This design was run with modified .lib files in place of the original ASAP7 PDK's. Gate delays, capacitances and power were changed (see the excerpt below), so these are not the results of the original ASAP7. The PDK's .lef, .gds and wire RC files are unchanged.

$ cat src/rtl/sensor_pkg.sv
// Shared definitions for the ultrasonic ranger emulator and its host-side core.
// Latency: n/a (types, constants and a pure helper function only).
// Backpressure: n/a.
package sensor_pkg;

    // Width of every cycle counter and of the programmed echo length.
    localparam int unsigned CNT_W = 32;

    localparam logic [CNT_W-1:0] CNT_ONE = CNT_W'(1);

    // Default timing constants, in clk_sys cycles.
    localparam logic [CNT_W-1:0] DEF_MIN_TRIG     = CNT_W'(1000);
    localparam logic [CNT_W-1:0] DEF_BURST_DLY    = CNT_W'(400);
    localparam logic [CNT_W-1:0] DEF_ECHO_TIMEOUT = CNT_W'(1900000);
    localparam logic [CNT_W-1:0] DEF_HOLDOFF      = CNT_W'(1000);

    // Responder state encoding.
    typedef enum logic [2:0] {
        ST_IDLE       = 3'd0,
        ST_TRIG_HI    = 3'd1,
        ST_WAIT_BURST = 3'd2,
        ST_ECHO       = 3'd3,
        ST_HOLDOFF    = 3'd4
    } state_t;

    // Echo length chosen at trigger acceptance: no-target forces the timeout,
    // otherwise the request is clamped into [1, timeout].
    function automatic logic [CNT_W-1:0] clamp_len(
        input logic [CNT_W-1:0] req_len,
        input logic             no_target,
        input logic [CNT_W-1:0] timeout
    );
        logic [CNT_W-1:0] res;
        if (no_target) begin
            res = timeout;
        end else if (req_len == '0) begin
            res = CNT_ONE;
        end else if (req_len > timeout) begin
            res = timeout;
        end else begin
            res = req_len;
        end
        return res;
    endfunction

endpackage

$ cat src/rtl/sensor_edge_sync.sv
// Two-flop synchroniser plus a delay flop giving synced level and edge strobes.
// Latency: level visible 2 edges after the input is sampled; edges valid in that same cycle.
// Backpressure: none; free-running sampler.
module sensor_edge_sync (
    input  logic clk_sys,
    input  logic rst,
    input  logic sig_in,
    output logic sig_s,
    output logic rise,
    output logic fall
);

    logic meta_q, meta_d;
    logic sync_q, sync_d;
    logic dly_q,  dly_d;

    // Shift chain: metastability flop, synced flop, one-cycle-old copy for edges.
    always_comb begin
        meta_d = sig_in;
        sync_d = meta_q;
        dly_d  = sync_q;
    end

    // Register the chain; all stages clear on reset.
    always_ff @(posedge clk_sys) begin
        if (rst) begin
            meta_q <= 1'b0;
            sync_q <= 1'b0;
            dly_q  <= 1'b0;
        end else begin
            meta_q <= meta_d;
            sync_q <= sync_d;
            dly_q  <= dly_d;
        end
    end

    assign sig_s = sync_q;
    assign rise  = sync_q & ~dly_q;
    assign fall  = ~sync_q & dly_q;

endmodule

$ cat src/rtl/sensor_echo_gen.sv
// Ultrasonic ranger emulator: validates trig width, waits the burst delay, drives echo for the latched length.
// Latency: echo rises BURST_DLY+1 cycles after the synced trig fall is seen; all outputs registered.
// Backpressure: none; trig edges outside IDLE/TRIG_HI are dropped.
module sensor_echo_gen
    import sensor_pkg::*;
#(
    parameter logic [CNT_W-1:0] MIN_TRIG     = DEF_MIN_TRIG,
    parameter logic [CNT_W-1:0] BURST_DLY    = DEF_BURST_DLY,
    parameter logic [CNT_W-1:0] ECHO_TIMEOUT = DEF_ECHO_TIMEOUT,
    parameter logic [CNT_W-1:0] HOLDOFF      = DEF_HOLDOFF
) (
    input  logic             clk_sys,
    input  logic             rst,
    input  logic             trig,
    input  logic [CNT_W-1:0] cfg_len,
    input  logic             cfg_no_target,
    output logic             echo,
    output logic             echo_busy,
    output logic             echo_done,
    output logic             trig_err
);

    logic trig_s, trig_rise, trig_fall;

    sensor_edge_sync u_trig_sync (
        .clk_sys (clk_sys),
        .rst     (rst),
        .sig_in  (trig),
        .sig_s   (trig_s),
        .rise    (trig_rise),
        .fall    (trig_fall)
    );

    state_t           state_q, state_d;
    logic [CNT_W-1:0] cnt_q,   cnt_d;
    logic [CNT_W-1:0] len_q,   len_d;
    logic             echo_q,  echo_d;
    logic             done_q,  done_d;
    logic             err_q,   err_d;

    // Next-state logic; the single counter is reused per state (trig width,
    // burst delay, echo length, holdoff).
    always_comb begin
        state_d = state_q;
        cnt_d   = cnt_q;
        len_d   = len_q;
        echo_d  = 1'b0;
        done_d  = 1'b0;
        err_d   = 1'b0;
        case (state_q)
            ST_IDLE: begin
                // Only a fresh edge starts a trigger, never a level left over from holdoff.
                if (trig_rise) begin
                    state_d = ST_TRIG_HI;
                    cnt_d   = CNT_ONE;
                end
            end
            ST_TRIG_HI: begin
                if (trig_fall) begin
                    if (cnt_q >= MIN_TRIG) begin
                        len_d = clamp_len(cfg_len, cfg_no_target, ECHO_TIMEOUT);
                        if (BURST_DLY == '0) begin
                            state_d = ST_ECHO;
                            echo_d  = 1'b1;
                            cnt_d   = CNT_ONE;
                        end else begin
                            state_d = ST_WAIT_BURST;
                            cnt_d   = '0;
                        end
                    end else begin
                        err_d   = 1'b1;
                        state_d = ST_IDLE;
                        cnt_d   = '0;
                    end
                end else if (trig_s && (cnt_q < MIN_TRIG)) begin
                    // Saturate at the threshold; long triggers are legal.
                    cnt_d = cnt_q + CNT_ONE;
                end
            end
            ST_WAIT_BURST: begin
                if (cnt_q == BURST_DLY - CNT_ONE) begin
                    state_d = ST_ECHO;
                    echo_d  = 1'b1;
                    cnt_d   = CNT_ONE;
                end else begin
                    cnt_d = cnt_q + CNT_ONE;
                end
            end
            ST_ECHO: begin
                // cnt_q counts echo-high cycles including the current one.
                if (cnt_q >= len_q) begin
                    state_d = ST_HOLDOFF;
                    done_d  = 1'b1;
                    cnt_d   = '0;
                end else begin
                    echo_d = 1'b1;
                    cnt_d  = cnt_q + CNT_ONE;
                end
            end
            ST_HOLDOFF: begin
                if (cnt_q >= HOLDOFF) begin
                    state_d = ST_IDLE;
                    cnt_d   = '0;
                end else begin
                    cnt_d = cnt_q + CNT_ONE;
                end
            end
            default: begin
                state_d = ST_IDLE;
                cnt_d   = '0;
            end
        endcase
    end

    // State and output registers; reset forces IDLE with every output low.
    always_ff @(posedge clk_sys) begin
        if (rst) begin
            state_q <= ST_IDLE;
            cnt_q   <= '0;
            len_q   <= '0;
            echo_q  <= 1'b0;
            done_q  <= 1'b0;
            err_q   <= 1'b0;
        end else begin
            state_q <= state_d;
            cnt_q   <= cnt_d;
            len_q   <= len_d;
            echo_q  <= echo_d;
            done_q  <= done_d;
            err_q   <= err_d;
        end
    end

    assign echo      = echo_q;
    assign echo_busy = (state_q != ST_IDLE);
    assign echo_done = done_q;
    assign trig_err  = err_q;

endmodule

$ cat config.mk
export PLATFORM = asap7
export DESIGN_NAME = sensor_echo_gen
export DESIGN_NICKNAME = d
export VERILOG_FILES = /design/src/rtl/sensor_pkg.sv /design/src/rtl/sensor_edge_sync.sv /design/src/rtl/sensor_echo_gen.sv
export SDC_FILE = /design/constraint.sdc
export NUM_CORES = 1
export LEC_CHECK = 0
export ABC_AREA = 1
export BUFFER_PORTS_ARGS = -buffer_cell BUFx2_ASAP7_75t_R
export CORE_UTILIZATION = 55
export CORNER = TC
export DETAILED_ROUTE_END_ITERATION = 12
export GPL_TIMING_DRIVEN = 0
export PLACE_DENSITY = 0.76
export SLEW_MARGIN = 20
export SYNTH_ARGS = -nofsm -noshare
export SYNTH_HDL_FRONTEND = slang
export SYNTH_SLANG_ARGS = --single-unit
export TC_NLDM_LIB_FILES = /design/modified/asap7sc7p5t_AO_RVT_TT_nldm_211120.lib /design/modified/asap7sc7p5t_INVBUF_RVT_TT_nldm_220122.lib /design/modified/asap7sc7p5t_OA_RVT_TT_nldm_211120.lib /design/modified/asap7sc7p5t_SIMPLE_RVT_TT_nldm_211120.lib /design/modified/asap7sc7p5t_SEQ_RVT_TT_nldm_220123.lib
$ cat constraint.sdc
# times in ps, capacitances in fF
create_clock -name clk_sys -period 530 [get_ports clk_sys]
set_input_delay 53 -clock clk_sys [delete_from_list [all_inputs] [get_ports clk_sys]]
set_output_delay 53 -clock clk_sys [all_outputs]
set_load 3 [all_outputs]
$ cat asap7_excerpts/config.mk
# From asap7/config.mk (excerpt)
# The design's config.mk overrides what is set with ?=.
export DONT_USE_CELLS          = *x1p*_ASAP7* *xp*_ASAP7*
export DONT_USE_CELLS          += SDF* ICG*
export IO_PLACER_H             ?= M4
export IO_PLACER_V             ?= M5
export MIN_ROUTING_LAYER       ?= M2
export MIN_CLK_ROUTING_LAYER   ?= M4
export MAX_ROUTING_LAYER       ?= M7
$ cat asap7_excerpts/tech.lef
# From asap7/lef/asap7_tech_1x_201209.lef (excerpt)
LAYER M2
  TYPE ROUTING ;
  DIRECTION HORIZONTAL ;
  WIDTH 0.018 ;
  PITCH 0.045 0.036 ;
END M2
LAYER M3
  TYPE ROUTING ;
  DIRECTION VERTICAL ;
  PITCH 0.036 ;
  WIDTH 0.018 ;
END M3
LAYER M4
  TYPE ROUTING ;
  DIRECTION HORIZONTAL ;
  PITCH 0.048 ;
  WIDTH 0.024 ;
END M4
LAYER M5
  TYPE ROUTING ;
  DIRECTION VERTICAL ;
  PITCH 0.048 ;
  WIDTH 0.024 ;
END M5
LAYER M6
  TYPE ROUTING ;
  DIRECTION HORIZONTAL ;
  PITCH 0.064 ;
  WIDTH 0.032 ;
END M6
LAYER M7
  TYPE ROUTING ;
  DIRECTION VERTICAL ;
  PITCH 0.064 ;
  WIDTH 0.032 ;
  TYPE ROUTING ;
  DIRECTION VERTICAL ;
END M7
# From asap7/lef/asap7sc7p5t_28_R_1x_220121a.lef (excerpt)
SITE asap7sc7p5t
  CLASS CORE ;
  SIZE 0.054 BY 0.270 ;
END asap7sc7p5t
$ cat asap7_excerpts/setRC.tcl
# From asap7/setRC.tcl (excerpt)
# Resistance in kohm and capacitance in fF, per um of wire. Final timing uses extracted values instead.
set_layer_rc -layer M2 -resistance 4.62311E-02 -capacitance 1.84542E-01
set_layer_rc -layer M3 -resistance 3.63251E-02 -capacitance 1.53955E-01
set_layer_rc -layer M4 -resistance 2.03083E-02 -capacitance 1.89434E-01
set_layer_rc -layer M5 -resistance 1.93005E-02 -capacitance 1.71593E-01
set_layer_rc -layer M6 -resistance 1.18619E-02 -capacitance 1.76146E-01
set_layer_rc -layer M7 -resistance 1.25311E-02 -capacitance 1.47030E-01
set_wire_rc -signal -resistance 3.23151E-02 -capacitance 1.73323E-01
set_wire_rc -clock -resistance 5.13971E-02 -capacitance 1.44549E-01
$ cat asap7_excerpts/modified/cells.lib
/* Modified .lib (not the original ASAP7 values) */
/* An excerpt, not the whole library; the values are the modified ones that the flow read. Cells:
   for some kinds of gate, the type with the most total area after synthesis of run 1. Some cells of
   the worst setup path after synthesis of run 1 are included. Some of that path's arcs have their
   delay table, with only the index points near the path's slews and loads. Of an arc's conditions,
   only those that set its delay on the path are kept. The other tables are samples, cut to their
   first index points. All files have the units and conditions of the first. Everything else is left
   out. */
/* /design/modified/asap7sc7p5t_AO_RVT_TT_nldm_211120.lib (modified) */
library (asap7sc7p5t_AO_RVT_TT_nldm_211120) {
  delay_model : table_lookup;
  capacitive_load_unit (1,ff);
  leakage_power_unit : "1pW";
  time_unit : "1ps";
  voltage_unit : "1V";
  nom_voltage : 0.7;
  lu_table_template (delay_template_7x7_x1) {
    variable_1 : input_net_transition;
    variable_2 : total_output_net_capacitance;
  }
  power_lut_template (power_template_7x7_x1) {
    variable_1 : input_transition_time;
    variable_2 : total_output_net_capacitance;
  }
  cell (AO21x1_ASAP7_75t_R) {
    area : 0.08748;
    pin (Y) {
      direction : output;
      function : "(A1 * A2) + (B)";
      max_capacitance : 46.08;
      timing () {
        related_pin : "B";
        timing_sense : positive_unate;
        timing_type : combinational;
        when : "(!A1 * A2)";
        cell_fall (delay_template_7x7_x1) {
          index_1 ("5, 10");
          index_2 ("0.72, 1.44, 2.88");
          values ( \
            "13.5265, 15.5098, 18.9331", \
            "14.338, 16.3214, 19.7427" \
          );
        }
      }
    }
    pin (A1) {
      direction : input;
      capacitance : 0.578266;
    }
    pin (A2) {
      direction : input;
      capacitance : 0.592821;
    }
    pin (B) {
      direction : input;
      capacitance : 0.593566;
    }
  }
  cell (AOI21x1_ASAP7_75t_R) {
    area : 0.11664;
    leakage_power () {
      value : 194.247;
    }
    pin (Y) {
      direction : output;
      function : "(!A1 * !B) + (!A2 * !B)";
      max_capacitance : 23.04;
      internal_power () {
        related_pin : "B";
        when : "(!A1 * !A2)";
        rise_power (power_template_7x7_x1) {
          index_1 ("5, 10");
          index_2 ("0.36, 0.72");
          values ( \
            "0.329754, 0.334885", \
            "0.322286, 0.328667" \
          );
        }
      }
    }
    pin (A1) {
      direction : input;
      capacitance : 1.15702;
    }
    pin (A2) {
      direction : input;
      capacitance : 1.00182;
    }
    pin (B) {
      direction : input;
      capacitance : 1.17974;
    }
  }
}
/* /design/modified/asap7sc7p5t_INVBUF_RVT_TT_nldm_220122.lib (modified) */
library (asap7sc7p5t_INVBUF_RVT_TT_nldm_211120) {
  lu_table_template (delay_template_7x7_x1) {
    variable_1 : input_net_transition;
    variable_2 : total_output_net_capacitance;
  }
  cell (BUFx2_ASAP7_75t_R) {
    area : 0.0729;
    leakage_power () {
      value : 193.725;
    }
    pin (Y) {
      direction : output;
      function : "A";
      max_capacitance : 92.16;
      timing () {
        related_pin : "A";
        timing_sense : positive_unate;
        timing_type : combinational;
        cell_fall (delay_template_7x7_x1) {
          index_1 ("5, 10, 20");
          index_2 ("2.88, 5.76, 11.52");
          values ( \
            "14.632, 18.2107, 24.7919", \
            "15.7928, 19.3719, 25.9534", \
            "18.237, 21.7705, 28.4214" \
          );
        }
      }
    }
    pin (A) {
      direction : input;
      capacitance : 0.464823;
    }
  }
  cell (INVx1_ASAP7_75t_R) {
    area : 0.04374;
    leakage_power () {
      value : 84.412;
    }
    pin (Y) {
      direction : output;
      function : "!A";
      max_capacitance : 46.08;
      timing () {
        related_pin : "A";
        timing_sense : negative_unate;
        timing_type : combinational;
        cell_rise (delay_template_7x7_x1) {
          index_1 ("5, 10, 20, 40");
          index_2 ("0.72, 1.44");
          values ( \
            "4.42058, 6.2984", \
            "5.56759, 7.43418", \
            "7.41965, 9.7719", \
            "10.0415, 13.2471" \
          );
        }
      }
    }
    pin (A) {
      direction : input;
      capacitance : 0.588932;
    }
  }
}
/* /design/modified/asap7sc7p5t_OA_RVT_TT_nldm_211120.lib (modified) */
library (asap7sc7p5t_OA_RVT_TT_nldm_211120) {
  lu_table_template (delay_template_7x7_x1) {
    variable_1 : input_net_transition;
    variable_2 : total_output_net_capacitance;
  }
  cell (OAI21x1_ASAP7_75t_R) {
    area : 0.11664;
    leakage_power () {
      value : 120.473;
    }
    pin (Y) {
      direction : output;
      function : "(!A1 * !A2) + (!B)";
      max_capacitance : 46.08;
      timing () {
        related_pin : "A1";
        timing_sense : negative_unate;
        timing_type : combinational;
        cell_rise (delay_template_7x7_x1) {
          index_1 ("5, 10");
          index_2 ("0.72, 1.44, 2.88");
          values ( \
            "9.19512, 11.7314, 16.7651", \
            "10.5453, 13.107, 18.1725" \
          );
        }
      }
    }
    pin (A1) {
      direction : input;
      capacitance : 1.01228;
    }
    pin (A2) {
      direction : input;
      capacitance : 0.866772;
    }
    pin (B) {
      direction : input;
      capacitance : 1.13813;
    }
  }
}
/* /design/modified/asap7sc7p5t_SIMPLE_RVT_TT_nldm_211120.lib (modified) */
library (asap7sc7p5t_SIMPLE_RVT_TT_nldm_211120) {
  lu_table_template (delay_template_7x7_x1) {
    variable_1 : input_net_transition;
    variable_2 : total_output_net_capacitance;
  }
  power_lut_template (power_template_7x7_x1) {
    variable_1 : input_transition_time;
    variable_2 : total_output_net_capacitance;
  }
  cell (AND3x1_ASAP7_75t_R) {
    area : 0.08748;
    leakage_power () {
      value : 113.859;
    }
    pin (Y) {
      direction : output;
      function : "(A * B * C)";
      max_capacitance : 46.08;
      timing () {
        related_pin : "A";
        timing_sense : positive_unate;
        timing_type : combinational;
        cell_rise (delay_template_7x7_x1) {
          index_1 ("5, 10");
          index_2 ("0.72, 1.44, 2.88");
          values ( \
            "20.1509, 23.6308, 29.5819", \
            "21.3431, 24.8664, 30.7492" \
          );
        }
      }
    }
    pin (A) {
      direction : input;
      capacitance : 0.57796;
    }
    pin (B) {
      direction : input;
      capacitance : 0.541955;
    }
    pin (C) {
      direction : input;
      capacitance : 0.541244;
    }
  }
  cell (NAND2x1_ASAP7_75t_R) {
    area : 0.08748;
    leakage_power () {
      value : 114.957;
    }
    pin (Y) {
      direction : output;
      function : "(!A) + (!B)";
      max_capacitance : 46.08;
      timing () {
        related_pin : "B";
        timing_sense : negative_unate;
        timing_type : combinational;
        cell_fall (delay_template_7x7_x1) {
          index_1 ("5, 10");
          index_2 ("0.72, 1.44");
          values ( \
            "6.00052, 7.96699", \
            "7.49223, 9.45254" \
          );
        }
      }
      internal_power () {
        related_pin : "B";
        rise_power (power_template_7x7_x1) {
          index_1 ("5, 10, 20");
          index_2 ("0.72, 1.44, 2.88");
          values ( \
            "0.176444, 0.183463, 0.189148", \
            "0.169503, 0.175002, 0.181363", \
            "0.162636, 0.16682, 0.173158" \
          );
        }
      }
    }
    pin (A) {
      direction : input;
      capacitance : 0.980281;
    }
    pin (B) {
      direction : input;
      capacitance : 0.980428;
    }
  }
  cell (NOR2x1_ASAP7_75t_R) {
    area : 0.08748;
    leakage_power () {
      value : 64.8296;
    }
    pin (Y) {
      direction : output;
      function : "(!A * !B)";
      max_capacitance : 46.08;
      timing () {
        related_pin : "A";
        timing_sense : negative_unate;
        timing_type : combinational;
        cell_rise (delay_template_7x7_x1) {
          index_1 ("5, 10");
          index_2 ("0.72, 1.44");
          values ( \
            "9.68598, 12.614", \
            "11.2552, 14.2064" \
          );
        }
      }
    }
    pin (A) {
      direction : input;
      capacitance : 0.961306;
    }
    pin (B) {
      direction : input;
      capacitance : 0.976493;
    }
  }
  cell (OR3x1_ASAP7_75t_R) {
    area : 0.08748;
    leakage_power () {
      value : 83.9685;
    }
    pin (Y) {
      direction : output;
      function : "(A) + (B) + (C)";
      max_capacitance : 46.08;
    }
    pin (A) {
      direction : input;
      capacitance : 0.757132;
    }
    pin (B) {
      direction : input;
      capacitance : 0.707919;
    }
    pin (C) {
      direction : input;
      capacitance : 0.708285;
    }
  }
  cell (OR4x1_ASAP7_75t_R) {
    area : 0.10206;
    pin (Y) {
      direction : output;
      function : "(A) + (B) + (C) + (D)";
      max_capacitance : 46.08;
      timing () {
        related_pin : "D";
        timing_sense : positive_unate;
        timing_type : combinational;
        cell_fall (delay_template_7x7_x1) {
          index_1 ("5, 10, 20");
          index_2 ("0.72, 1.44, 2.88");
          values ( \
            "21.2709, 23.632, 27.4593", \
            "21.8571, 24.2108, 28.0376", \
            "22.9384, 25.3043, 29.1307" \
          );
        }
      }
    }
    pin (A) {
      direction : input;
      capacitance : 0.763104;
    }
    pin (B) {
      direction : input;
      capacitance : 0.706374;
    }
    pin (C) {
      direction : input;
      capacitance : 0.701155;
    }
    pin (D) {
      direction : input;
      capacitance : 0.726057;
    }
  }
  cell (XOR2x2_ASAP7_75t_R) {
    area : 0.16038;
    leakage_power () {
      value : 239.295;
    }
    pin (Y) {
      direction : output;
      function : "(A * !B) + (!A * B)";
      max_capacitance : 92.16;
      timing () {
        related_pin : "A";
        timing_sense : positive_unate;
        timing_type : combinational;
        when : "!B";
        cell_rise (delay_template_7x7_x1) {
          index_1 ("5, 10, 20");
          index_2 ("1.44, 2.88, 5.76");
          values ( \
            "21.7255, 25.41, 31.7247", \
            "22.8632, 26.5452, 32.8598", \
            "24.9727, 28.6376, 34.9302" \
          );
        }
      }
    }
    pin (A) {
      direction : input;
      capacitance : 1.01292;
    }
    pin (B) {
      direction : input;
      capacitance : 1.06923;
    }
  }
}
/* /design/modified/asap7sc7p5t_SEQ_RVT_TT_nldm_220123.lib (modified) */
library (asap7sc7p5t_SEQ_RVT_TT_nldm_220123) {
  lu_table_template (delay_template_7x7) {
    variable_1 : input_net_transition;
    variable_2 : total_output_net_capacitance;
  }
  power_lut_template (passive_power_template_7x1) {
    variable_1 : input_transition_time;
  }
  cell (DFFHQNx1_ASAP7_75t_R) {
    area : 0.2916;
    leakage_power () {
      value : 374.471;
    }
    pin (QN) {
      direction : output;
      function : "IQN";
      max_capacitance : 46.08;
      timing () {
        related_pin : "CLK";
        timing_sense : non_unate;
        timing_type : rising_edge;
        cell_rise (delay_template_7x7) {
          index_1 ("5, 10");
          index_2 ("0.72, 1.44");
          values ( \
            "30.4756, 33.643", \
            "31.5973, 34.7683" \
          );
        }
      }
    }
    pin (CLK) {
      direction : input;
      capacitance : 0.598167;
      internal_power () {
        when : "(!D * !QN)";
        fall_power (passive_power_template_7x1) {
          index_1 ("5, 10");
          values ( \
            "0.516453, 0.513365" \
          );
        }
      }
    }
    pin (D) {
      direction : input;
      capacitance : 0.704116;
    }
    ff (IQN,IQNN) {
      clocked_on : "CLK";
      next_state : "!D";
    }
  }
}
# results with the modified .lib
# Yosys cells after proc, flatten, opt, wreduce, memory -nomap -nowiden

Cells that the tools add are included.

Register bits: 73
Bits of input ports: 36
Output and inout port bits: 4
Logic and storage cells: 63

Add/sub/neg operators: 1
Order comparisons: 4
Equality and inequality tests: 11
Mux-type cells: 22
Bitwise operators: 7
Reductions and logical operators: 9

Operator list:

| kind                                                                                   | number |
|---|---|
| 32-bit two-way mux                                                                     | 9 |
| 32-bit case mux with 5 select lines                                                    | 1 |
| 32-bit by 1-bit adder with 32-bit output (second input constant)                       | 1 |
| 32-bit by 9-bit equality test with 1-bit output (second input constant)                | 1 |
| 32-bit by 10-bit greater-or-equal comparator with 1-bit output (second input constant) | 1 |
| 32-bit greater-or-equal comparator                                                     | 1 |
| 32-bit by 21-bit greater-than comparator with 1-bit output (second input constant)     | 1 |
| 32-bit logical NOT                                                                     | 1 |
| 32-bit by 10-bit less-than comparator with 1-bit output (second input constant)        | 1 |
| 3-bit two-way mux                                                                      | 5 |
| 3-bit case mux with 5 select lines                                                     | 1 |
| 2-bit inequality test (second input constant)                                          | 5 |
| 3-bit by 2-bit equality test with 1-bit output (second input constant)                 | 2 |
| 1-bit NOT                                                                              | 5 |
| 5-bit AND reduction                                                                    | 1 |
| 1-bit two-way mux                                                                      | 4 |
| 3-bit by 1-bit equality test with 1-bit output (second input constant)                 | 1 |
| 3-bit equality test (second input constant)                                            | 1 |
| 3-bit logical NOT                                                                      | 1 |
| 3-bit inequality test (second input constant)                                          | 1 |
| 3-bit AND reduction                                                                    | 1 |
| 3-bit nonzero test                                                                     | 1 |
| 3-bit OR reduction                                                                     | 1 |
| 1-bit bitwise AND                                                                      | 2 |
| other kinds (5)                                                                        | 5 |

# Depth between registers and ports, before layout

Gate-level depths: netlist of run 1.

Depth after elaboration: 5
Depth in mapped cells: 14
Gate-level depth less buffers: 13

# By module

From an unflattened synthesis of run 1, not the netlist that was laid out.

Cells, all modules: 636
Area total of the unflattened synthesis: 69.736 um^2

By module, submodules not included:

| module           | instances | cells each | area an instance (um^2) | sequential area each (um^2) |
|---|---|---|---|---|
| sensor_echo_gen  | 1         | 625        | 68.205                  | 17.204 |
| sensor_edge_sync | 1         | 11         | 1.531                   | 0.875 |

# Worst setup path before layout of run 1

OpenSTA, ideal clock, no wires.

Kind: input to register
Start point: in cfg_len[24]
End point: reg len_q[0]
Library setup time: 13.2 ps
Arrival: 210.3 ps
Data required time: 516.8 ps
Path slack: 306.5 ps
Cell stages on the path: 10
Path buffers: 2
Path through: OR4x1 -> OR5x1 -> OR2x2 -> AO21x1 -> BUFx2 -> BUFx2 -> INVx1 -> NAND2x1 -> AO21x1 -> AOI21x1

Cells in the longest elaborated chain, start to end: 4
Elaborated cells between the ends (all ways): 5
Those cells by class: order compare: 1; mux: 3; reduce/logical: 1

Ends and longest elaborated chain:

| element                                                    | line                   | text |
|---|---|---|
| start, declared                                            | sensor_echo_gen.sv:15  | `input logic [CNT_W-1:0] cfg_len,` |
| 32-bit by 21-bit greater-than comparator with 1-bit output | sensor_pkg.sv:38       | `end else if (req_len > timeout) begin` |
| 32-bit two-way mux                                         | sensor_pkg.sv:38       |  |
| 32-bit two-way mux (*)                                     | sensor_pkg.sv:36       | `end else if (req_len == '0) begin` |
| 32-bit two-way mux (*)                                     | sensor_pkg.sv:34       | `if (no_target) begin` |
| end signal, assigned                                       | sensor_echo_gen.sv:127 | `len_q <= len_d;` |
| end, declared                                              | sensor_echo_gen.sv:36  | `logic [CNT_W-1:0] len_q, len_d;` |

Mark *: on every way between the ends. The rest lies on a longest branch, timed or not.
A chain may end at the register's enable or synchronous reset.

# Worst setup path after layout of run 1

Start point: reg cnt_q[23]
End point: reg cnt_q[15]

Cells in the longest elaborated chain, start to end: 4
Elaborated cells between the ends (all ways): 11
Those cells by class: order compare: 3; eq/ne: 2; mux: 4; reduce/logical: 2

Ends and longest elaborated chain:

| element                                                 | line                   | text |
|---|---|---|
| start, declared                                         | sensor_echo_gen.sv:35  | `logic [CNT_W-1:0] cnt_q, cnt_d;` |
| start signal, assigned                                  | sensor_echo_gen.sv:126 | `cnt_q <= cnt_d;` |
| 32-bit by 10-bit less-than comparator with 1-bit output | sensor_echo_gen.sv:75  | `end else if (trig_s && (cnt_q < MIN_TRIG)) begin` |
| 1-bit logical AND                                       | sensor_echo_gen.sv:75  |  |
| 3-bit inequality test (no source line)                  | -                      |  |
| 2-bit AND reduction (no source line)                    | -                      |  |

Parallel ways exist; a longest one is shown, timed or not.

# The excerpt's cells in the synthesized netlist of run 1

Cells by type:

| library cell                  | number | total area (um^2) |
|---|---|---|
| DFFHQNx1                      | 62     | 18.079 |
| NAND2x1                       | 90     | 7.873 |
| AOI21x1                       | 57     | 6.648 |
| OR3x1                         | 55     | 4.811 |
| INVx1                         | 109    | 4.768 |
| OR4x1                         | 35     | 3.572 |
| NOR2x1                        | 34     | 2.974 |
| OAI21x1                       | 15     | 1.750 |
| BUFx2                         | 22     | 1.604 |
| XOR2x2                        | 8      | 1.283 |
| AND3x1                        | 13     | 1.137 |
| AO21x1                        | 9      | 0.787 |
| types not in the excerpt (23) | 105    | 13.224 |
| total                         | 614    | 68.511 |

# Cell delays on the worst setup path before layout of run 1

OpenSTA, ideal clock, no wires.

Kind: input to register
Input arrival: 53.0 ps

Arcs:

| library cell | timing arc | edges      | input transition (ps) | load capacitance (fF) | cell delay (ps) |
|---|---|---|---|---|---|
| OR4x1        | D->Y       | fall->fall | 0.0                   | 0.60                  | 20.3 |
| OR5x1        | B->Y       | fall->fall | 7.6                   | 2.93                  | 30.6 |
| OR2x2        | B->Y       | fall->fall | 18.5                  | 1.35                  | 15.4 |
| AO21x1       | B->Y       | fall->fall | 6.3                   | 0.46                  | 13.0 |
| BUFx2        | A->Y       | fall->fall | 5.4                   | 6.53                  | 19.2 |
| BUFx2        | A->Y       | fall->fall | 17.8                  | 7.06                  | 22.7 |
| INVx1        | A->Y       | fall->rise | 19.0                  | 0.98                  | 8.1 |
| NAND2x1      | B->Y       | rise->fall | 9.1                   | 0.57                  | 6.8 |
| AO21x1       | A1->Y      | fall->fall | 7.1                   | 1.00                  | 14.0 |
| AOI21x1      | A2->Y      | fall->rise | 7.6                   | 0.70                  | 7.1 |

Arrival: 210.3 ps
Data required time: 516.8 ps
Path slack: 306.5 ps

# results with the modified .lib
==> flow_summary.toml, run 1 <==
[synth]
netlist_area_um2 = 68.5
synth_area_leader_cell = "DFFHQNx1"
synth_cells = 614
synth.most_common_cell = "INVx1"
yosys-top-cells-area = "DFFHQNx1, NAND2x1, AOI21x1, OR3x1, INVx1"
synth_warnings = 1
seq_area_frac_synth = 0.264
synth_top_cell_area_share = 0.264
yosysUniqueCellTypes = 35
ys_seq_elements = 62
avgSynthCellArea_um2 = 0.112
async_reset_ff_frac = 0
ys_top_cells_by_count = "INVx1, NAND2x1, DFFHQNx1"
synth-main-ff-cell = "DFFHQNx1"
syn_nets = 650

[place]
hpwl_um = 1060
portBuffers = 38
place_congestion = 0.556

[drt]
drt_wl_total_um = 1310
avgRoutedWirePerCell_um = 1.75
m4_length_um = 103
top_layer_used = "M5"
drtAntennaViolNets = 0
m3_length_um = 646
drt-m2-wl_um = 540
drtIter0Drc = 92
drc = 0
route.vias.total = 5038
dr.pass1.iters = 3
viasPerCell = 6.72

[floorplanning]
die_x_um = 13.2
initial_core_util = 0.556
design.die.area_um2 = 173
core_um2 = 123
ios = 40
die_h_um = 13.2
rows = 41

[final_layout]
nets = 699
drive_above_1_share = 0.235
antenna_cells = 0
area_growth_syn_to_layout_pct = 9.56

[cts]
htreeDepth = 3
clockBufferDepth = 2
cts_setup_buffers = 0
cts_tree = "built"
insertion_delay_ps = 42
clk_pin_slew_ps = 17
clock_sinks = 62
ctsResizeCount = 0
cts_buffers = 9
ctsRootBufferMaster = "BUFx4"
hold_buffers = 0

[critical_path]
cp_max_fo = 10
crit_path_end_kind = "flip-flop"
startpoint = "cnt_q[23]"
reg2reg_slack_ps = 277
r2r-start = "cnt_q[23]"
critPathMaxStageDelay_ps = 46
start_kind = "flip-flop"
cp_data_arrival_time_ps = 290
cp_slowest_cell = "DFFHQNx1"
critPathKind = "reg -> reg"
crit_chain = "NAND2x1, OR3x1, OR2x2, OR4x1, AOI21x1, BUFx6f, AO31x2, BUFx12f, NOR2x2"
required_ps = 567

[timing]
rsz0062_at_grt = "no"
fmax_ghz = 3.96
slew_viol_final = 0
finalCritPeriodShare = 0.477
min_period_ps = 253
hold_violations = 0
skew_ps = 2.87
slew_headroom = 0.817
tns_ps = 0
worst_pin_slew_ps = 58.6
setup_viol = 0

[global_route]
grt_pass1_vias = 4762
grt_pass1_wl_um = 2190
overflow = 0
grt_max_degree = 11
track_usage = 0.0969

[job]
cap_violations = 0

[worst_hold_path]
min_path_type = "in -> reg"
hp-start = "trig"

[pwr]
power_leakage_uw = 0.0982
irDropWorstVdd_uv = 2650
p_total_uw = 253
powerDensity_nw_per_um2 = 3380

[run_status]
status = "finished clean"
-- kinds of logic (layout without fill, tap and decap cells) --
logic type | after synthesis | after routing | share of synthesized area
AND/OR/NAND/NOR | 286 | 286 | 0.394
flip-flops | 62 | 62 | 0.264
buffers and inverters | 149 | 203 | 0.126
XOR/XNOR | 10 | 10 | 0.0238
AO/OA/AOI/OAI | 107 | 107 | 0.192
-- critical path: cells and delay by family (launching register included) --
kind,cells,cell delay [ps]
AND/OR/NAND/NOR,5,93
AO/OA/AOI/OAI,2,55
flip-flops,1,46
buffers and inverters,2,40
-- power breakdown --
part | internal (µW) | switching, µW
Sequential | 126 | 0.998
Clock | 36.1 | 59.5
Combinational | 11.5 | 19.4
Total | 173 | 79.9
-- worst paths after layout --
check	end	cells past startpoint
setup / recovery	cnt_q[15]	9
hold / removal	u_trig_sync.meta_q	2
setup reg to reg	cnt_q[15]	9
hold reg to reg	u_trig_sync.sig_s	1
-- layout make-up --
type	count	area (µm²)
buffer	37	3.67
fill	667	48.1
inverter	112	4.96
timing repair buffer	38	2.77
tap	82	2.39
sequential	62	18.1
clock buffer	9	0.919
clock inverter	7	0.467
multi-input combinational	403	41.8
-- metal layers --
| layer | up-vias | track usage |
|---|---|---|
| M7 | - | 0 |
| M5 | 0 | 0.0285 |
| M2 | 2719 | 0.223 |
| M6 | 0 | 0 |
| M1 | 2085 | - |
| M4 | 19 | 0.0261 |
| M3 | 215 | 0.195 |
-- metrics by stage --
| stage | util | instances | setup slack (ps) | area, µm² | hold slack [ps] |
|---|---|---|---|---|---|
| floorplan | - | 614 | 306 | 68.5 | 34.5 |
| global placement | 0.598 | 734 | 287 | 73.7 | 35.1 |
| detailed placement | 0.598 | 734 | 285 | 73.7 | 35.5 |
| CTS | 0.610 | 750 | 282 | 75.1 | 28.0 |
| global route | 0.610 | 750 | 272 | 75.1 | 27.0 |
| finish | 0.610 | 750 | 277 | 75.1 | 29.4 |
-- flip-flops by register name, indices dropped and copies added, names as in the netlist --
name                count
cnt_q                  32
echo                    1
trig_err                1
u_trig_sync.dly_q       1
len_q                  21
u_trig_sync.meta_q      1
echo_done               1
state_q                 3
u_trig_sync.sig_s       1
-- layout by cell type, fill, tap and decap left out, drive strengths merged --
cell type  netlist  layout
AOI21           57      57
AND4             3       3
XNOR2            1       1
AO21             9       9
NAND2           92      92
OR3             55      55
AO31             3       3
OR5              6       6
INV            112     119
AND3            13      13
OR4             35      35
AOI211           6       6
OR2             20      20
OA211            4       4
NAND3            1       1
OA21             3       3
XOR2             9       9
NOR3             2       2
BUF             37      84
OAI21           15      15
AO22             1       1
NOR2            50      50
AOI22            9       9
DFFHQN          62      62
AND2             9       9
(Power assumes the default switching activity.)
==> run 2, diff against run 1 <==
--- a/config.mk
+++ b/config.mk
@@ -5,13 +5,13 @@
 export SDC_FILE = /design/constraint.sdc
 export NUM_CORES = 1
 export LEC_CHECK = 0
-export ABC_AREA = 1
+export ABC_AREA = 0
 export BUFFER_PORTS_ARGS = -buffer_cell BUFx2_ASAP7_75t_R
-export CORE_UTILIZATION = 55
+export CORE_UTILIZATION = 53
 export CORNER = TC
 export DETAILED_ROUTE_END_ITERATION = 12
 export GPL_TIMING_DRIVEN = 0
-export PLACE_DENSITY = 0.76
+export PLACE_DENSITY = 0.77
 export SLEW_MARGIN = 20
 export SYNTH_ARGS = -nofsm -noshare
 export SYNTH_HDL_FRONTEND = slang
==> constraint.sdc (replaced) <==
# times in ps, capacitances in fF
create_clock -name clk_sys -period 208 [get_ports clk_sys]
set_input_delay 20.8 -clock clk_sys [delete_from_list [all_inputs] [get_ports clk_sys]]
set_output_delay 20.8 -clock clk_sys [all_outputs]
set_load 3 [all_outputs]
# results with the modified .lib
==> run 2 against run 1 <==
Effect of this change: the run now ends with negative setup slack unresolved; largest cell class unchanged; non-clock buffer count rose by 56; total power rose to 3.2 times the previous value; sequential share of layout area rose by 3.1 points; synthesized cell count fell by 34%; hold slack got worse by 24 ps; wire length fell by 20%.
==> flow_summary.toml, run 2 <==
[timing]
rsz0062_at_grt = "yes"
worst_pin_slew_ps = 38.9
setup_ws_ps = -82.1
slew_viol_final = 0
hold_violations = 0
slew_headroom = 0.878
min_period_ps = 290
finalCritPeriodShare = 1.39
fmax_ghz = 3.45
hold_ws_ps = 5.55
tns_ps = -3345
setup_viol = 58
skew_ps = 4.23

[synth]
yosysUniqueCellTypes = 39
synth_top_cell_area_share = 0.343
synth-main-ff-cell = "DFFHQNx1"
avgSynthCellArea_um2 = 0.130
syn_nets = 441
synth_cells = 405
synth_area_leader_cell = "DFFHQNx1"
netlist_area_um2 = 52.6
yosys-top-cells-area = "DFFHQNx1, INVx1, XOR2x2, OR3x1, OR4x1"
synth.most_common_cell = "INVx1"
ys_seq_elements = 62
seq_area_frac_synth = 0.343
ys_top_cells_by_count = "INVx1, DFFHQNx1, OR3x1"
synth_warnings = 1
async_reset_ff_frac = 0

[cts]
cts_tree = "built"
clock_sinks = 62
insertion_delay_ps = 43
clk_pin_slew_ps = 25
clockBufferDepth = 2
htreeDepth = 3
cts_buffers = 9
ctsRootBufferMaster = "BUFx2"

[worst_hold_path]
min_path_type = "in -> reg"
hold_path_depth = 3
worstHoldEndpoint = "len_q[1]"
hp-start = "cfg_len[1]"

[floorplanning]
design.die.area_um2 = 143
ios = 40
core_um2 = 96.6
rows = 36
die_x_um = 12.0
initial_core_util = 0.545
die_h_um = 12.0

[global_route]
track_usage = 0.0947
grt_pass1_wl_um = 1680
grt_max_degree = 11
grt_pass1_vias = 3681
overflow = 0

[drt]
viasPerCell = 6.68
drtAntennaViolNets = 0
dr.pass1.iters = 4
drc = 0
avgRoutedWirePerCell_um = 1.77
route.vias.total = 3975
drt_wl_total_um = 1050
drtIter0Drc = 141

[critical_path]
r2r-start = "cnt_q[25]"
critPathKind = "reg -> reg"
reg2reg_slack_ps = -82
rr_worst_depth = 10
crit_family = "simple AND/OR/NAND/NOR gates"
r2r_end = "cnt_q[14]"
required_ps = 241
start_kind = "flip-flop"
crit_buf_inv = 2
cp_data_arrival_time_ps = 323
critPathMaxStageDelay_ps = 40
crit_path_end_kind = "flip-flop"
crit_chain = "AND4x1, AND2x2, AND5x2, AND4x2, NOR2x2, NAND2x2, OA31x2, BUFx6f, BUFx12f, AND3x4"
cp_slowest_cell = "AND5x2"
cp_max_fo = 5

[pwr]
powerDensity_nw_per_um2 = 12100
power_leakage_uw = 0.102
irDropWorstVdd_uv = 5210
p_total_uw = 808

[final_layout]
nets = 554
largestRegisters = "cnt_q (32), len_q (21), state_q (3)"
stdcell_area_um2 = 66.6
antenna_cells = 0
top_register = "cnt_q"
multi_input_area_um2 = 29.8
seq_area_um2 = 18.1
n_fill_cell = 460
most-common-layout-cells = "BUFx2, INVx1, DFFHQNx1, BUFx3, OR3x1"
area_growth_syn_to_layout_pct = 26.5
drive_above_1_share = 0.482
final_common_cell = "BUFx2"
largest_reg_flops = 32

[place]
hpwl_um = 748
place_congestion = 0.568
place_area_um2 = 57.9
portBuffers = 38

[run_status]
violations = "negative setup slack"
status = "finished with violations"

[job]
cap_violations = 0
[run 2: changes by cell type after synthesis, sizes merged, moves of 12 or more]
cell   before  now
AND3       13   26
OR2        20    8
AO221       0   13
NOR2       50    8
AND2        9   29
NAND2      92   18
OR4        35   19
AOI21      57    3
OR3        55   23
INV       112   63
[run 2: worst reg2reg max path, stage delays in order, from the launching register on]
cell and delay [ps]:
DFFHQNx1 38, AND4x1 32, AND2x2 23, AND5x2 40
AND4x2 39, NOR2x2 16, NAND2x2 13, OA31x2 31
BUFx6f 15, BUFx12f 12, AND3x4 22
[run 2: layout make-up]
type                       instances  area share
multi-input combinational        251       0.447
clock buffer                       9     0.00986
timing repair buffer             111       0.150
clock inverter                     7     0.00701
buffer                            20      0.0410
tap                               72      0.0315
inverter                          63      0.0418
sequential                        62       0.272
[run 2: how the worst max path moves through the flow]
stage	start	endpoint	slack, ps	cells past startpoint
after detailed placement	cnt_q[17]	cnt_q[3]	-104	10
after global placement	cnt_q[17]	cnt_q[3]	-105	10
after global routing	cnt_q[25]	cnt_q[29]	-87	10
after floorplan	cnt_q[17]	cnt_q[3]	-85	10
after CTS	cnt_q[28]	cnt_q[5]	-78	10
final	cnt_q[25]	cnt_q[14]	-82	10
[run 2: where the power goes]
part	switching (µW)	total, µW	leakage, µW	internal, µW
Clock	150	206	0.00163	56.1
Sequential	8.57	337	0.0221	328
Combinational	124	265	0.0784	141
[run 2: cell families after synthesis]
group,Yosys count,share of synthesized area
buf+inv,92,0.0989
xor+xnor,22,0.0670
fa+ha+maj,6,0.0150
compound gates,70,0.170
flops,62,0.343
simple gates,153,0.306
[run 2: repair_timing]
item,CTS,global route
hold buffers,8,6
gates cloned,4,0
setup endpoints to repair,58,58
hold endpoints to repair,9,6
gates resized for setup,40,4
setup buffers,41,14
pin swaps,32,25
[run 2: metal layers]
metal  global-route usage  share of wire  wire (µm)
M3                  0.195           0.51        533
M2                  0.204           0.39        415
M6                      0              0          0
M5                 0.0197          0.012         13
M7                      0              0          0
M4                 0.0426          0.086         90
[run 2: metrics by stage]
| step | setup WS, ps | utilization | cells |
|---|---|---|---|
| 2_1_floorplan | -85.1 | - | 405 |
| 3_3_place_gp | -105 | 0.599 | 515 |
| 3_5_place_dp | -104 | 0.599 | 515 |
| 4_1_cts | -77.6 | 0.672 | 577 |
| 5_1_grt | -87.2 | 0.689 | 595 |
| 6_report | -82.1 | 0.689 | 595 |
==> run 3, diff against run 2 <==
--- a/config.mk
+++ b/config.mk
@@ -6,14 +6,15 @@
 export NUM_CORES = 1
 export LEC_CHECK = 0
 export ABC_AREA = 0
-export BUFFER_PORTS_ARGS = -buffer_cell BUFx2_ASAP7_75t_R
-export CORE_UTILIZATION = 53
+export CORE_UTILIZATION = 57
 export CORNER = TC
 export DETAILED_ROUTE_END_ITERATION = 12
+export DONT_BUFFER_PORTS = 1
 export GPL_TIMING_DRIVEN = 0
-export PLACE_DENSITY = 0.77
+export PLACE_DENSITY = 0.78
 export SLEW_MARGIN = 20
 export SYNTH_ARGS = -nofsm -noshare
 export SYNTH_HDL_FRONTEND = slang
 export SYNTH_SLANG_ARGS = --single-unit
 export TC_NLDM_LIB_FILES = /design/modified/asap7sc7p5t_AO_RVT_TT_nldm_211120.lib /design/modified/asap7sc7p5t_INVBUF_RVT_TT_nldm_220122.lib /design/modified/asap7sc7p5t_OA_RVT_TT_nldm_211120.lib /design/modified/asap7sc7p5t_SIMPLE_RVT_TT_nldm_211120.lib /design/modified/asap7sc7p5t_SEQ_RVT_TT_nldm_220123.lib
+export TNS_END_PERCENT = 1
# results with the modified .lib
==> run 3 against run 2 <==
Effect of this change: the flow still finishes with violations (negative setup slack); wire length down 0.86%; final area down 5.5%; combinational power down 15%; hold slack worse by 3.5 ps; sequential share of layout area up 1.6 points; final cell count down 6.4%; first-iteration DRC count down 34%; total power up 1.0%; non-clock buffer count down 36; via count down 2.9%; critical endpoint is now cnt_q[19]; largest power group unchanged; highest routed layer unchanged.
==> flow_summary.toml, run 3 (same netlist as run 2, synthesis figures left out) <==
[worst_hold_path]
min_path_type = "in -> reg"
hold_path_depth = 3

[global_route]
grt_pass1_wl_um = 1670
grt_pass1_vias = 3694
grt_max_degree = 14
track_usage = 0.0966
overflow = 0

[critical_path]
rr_worst_depth = 10
critPathMaxStageDelay_ps = 47
crit_buf_inv = 2
critPathKind = "reg -> reg"
cp_slowest_cell = "DFFHQNx1"
cp_max_fo = 10
start_kind = "flip-flop"
cp.depth = 10
required_ps = 243
cp_data_arrival_time_ps = 330
crit_path_end_kind = "flip-flop"
crit_family = "simple AND/OR/NAND/NOR gates"
crit_chain = "AND4x1, AND2x2, AND5x2, AND4x2, NOR2x2, NAND2x2, OA31x2, BUFx6f, BUFx12f, AND2x4"

[place]
pre_cts_ws_ps = -105
place_area_um2 = 54.9
portBuffers = 0
hpwl_um = 728
place_congestion = 0.607

[timing]
hold_ws_ps = 2.04
slew_headroom = 0.827
min_period_ps = 295
fmax_ghz = 3.40
slew_viol_final = 0
setup_viol = 58
hold_violations = 0
worst_pin_slew_ps = 55.3
skew_ps = 6.15
rsz0062_at_grt = "yes"
finalCritPeriodShare = 1.42
tns_ps = -3698
setup_ws_ps = -86.5

[floorplanning]
die_x_um = 11.6
core_um2 = 90.3
initial_core_util = 0.583
rows = 35
ios = 40
design.die.area_um2 = 135
die_h_um = 11.6

[final_layout]
antenna_cells = 0
top_register = "cnt_q"
drive_above_1_share = 0.437
largestRegisters = "cnt_q (32), len_q (21), state_q (3)"
most-common-layout-cells = "INVx1, BUFx2, DFFHQNx1, BUFx3, OR3x1"
nets = 518
stdcell_area_um2 = 62.9
area_growth_syn_to_layout_pct = 19.6
final_util = 0.697
largest_reg_flops = 32

[cts]
clockBufferDepth = 2
clk_pin_slew_ps = 30
clock_sinks = 62
cts_tree = "built"
insertion_delay_ps = 46
cts_buffers = 9
htreeDepth = 3
ctsRootBufferMaster = "BUFx2"

[drt]
avgRoutedWirePerCell_um = 1.87
drt_wl_total_um = 1040
drtIter0Drc = 93
route.vias.total = 3861
dr.pass1.iters = 4
drtAntennaViolNets = 0
viasPerCell = 6.93
drc = 0

[job]
cap_violations = 0

[pwr]
power_leakage_uw = 0.0880
irDropWorstVdd_uv = 4800
powerDensity_nw_per_um2 = 13000

[run_status]
status = "finished with violations"
violations = "negative setup slack"
[run 3: cell types whose count changed in the layout (fill, tap and decap cells not counted), moves of 3 or more]
cell     previous run  this run
BUFx6f             17         8
INVx2               5         1
BUFx3              44        31
AND2x2             16        19
AND2x4             13        10
BUFx12f             6         1
BUFx2              70        62
[run 3: stage by stage]
step / cells / total power (µW)
6_report: 557 / 816
3_3_place_gp: 475 / 537
3_5_place_dp: 475 / 539
4_1_cts: 547 / 809
2_1_floorplan: 405 / 518
5_1_grt: 557 / 837
[run 3: repair_timing]
| action | CTS | global route |
|---|---|---|
| cloned | 1 | 0 |
| endpoints found under the hold margin | 19 | 6 |
| hold buffers | 32 | 6 |
| gates resized for setup | 15 | 3 |
| setup buffers | 24 | 4 |
| setup endpoints to repair | 58 | 58 |
| pin swaps | 35 | 17 |
[run 3: layout make-up]
class	count	area [µm²]
Buffer	28	2.86
Sequential cell	62	18.1
Inverter	63	2.77
Tap cell	70	2.04
Clock buffer	9	0.656
Timing Repair Buffer	67	5.38
Multi-Input combinational cell	251	29.5
Clock inverter	7	1.63
Fill cell	427	27.4
[run 3: path summary, 6_finish.rpt]
kind	end	slack [ps]	start
max	cnt_q[19]	-87	cnt_q[12]
min	len_q[0]	2	cfg_len[0]
max reg2reg	cnt_q[19]	-87	cnt_q[12]
min reg2reg	u_trig_sync.sig_s	35	u_trig_sync.meta_q
[run 3: report_power, final]
part	internal [µW]	total [µW]	leakage (µW)	switching (µW)
Clock	71.3	255	0.00263	184
Sequential	328	337	0.0221	9.01
Combinational	109	225	0.0632	115
Total	508	816	0.0880	308
[run 3: routing by layer]
metal  routed length (µm)  vias to the layer above  global-route usage
M6                      0                        0                   0
M7                      0                        -                   0
M1                      -                     1553                   -
M5                     22                        0              0.0324
M4                    120                       22              0.0369
M2                    387                     2035               0.206
M3                    513                      251               0.196
[run 3: worst reg2reg max path: stages, from the launching register on]
cell and delay [ps]:
DFFHQNx1 47, AND4x1 35, AND2x2 22, AND5x2 30, AND4x2 39, NOR2x2 15
NAND2x2 13, OA31x2 32, BUFx6f 17, BUFx12f 13, AND2x4 21
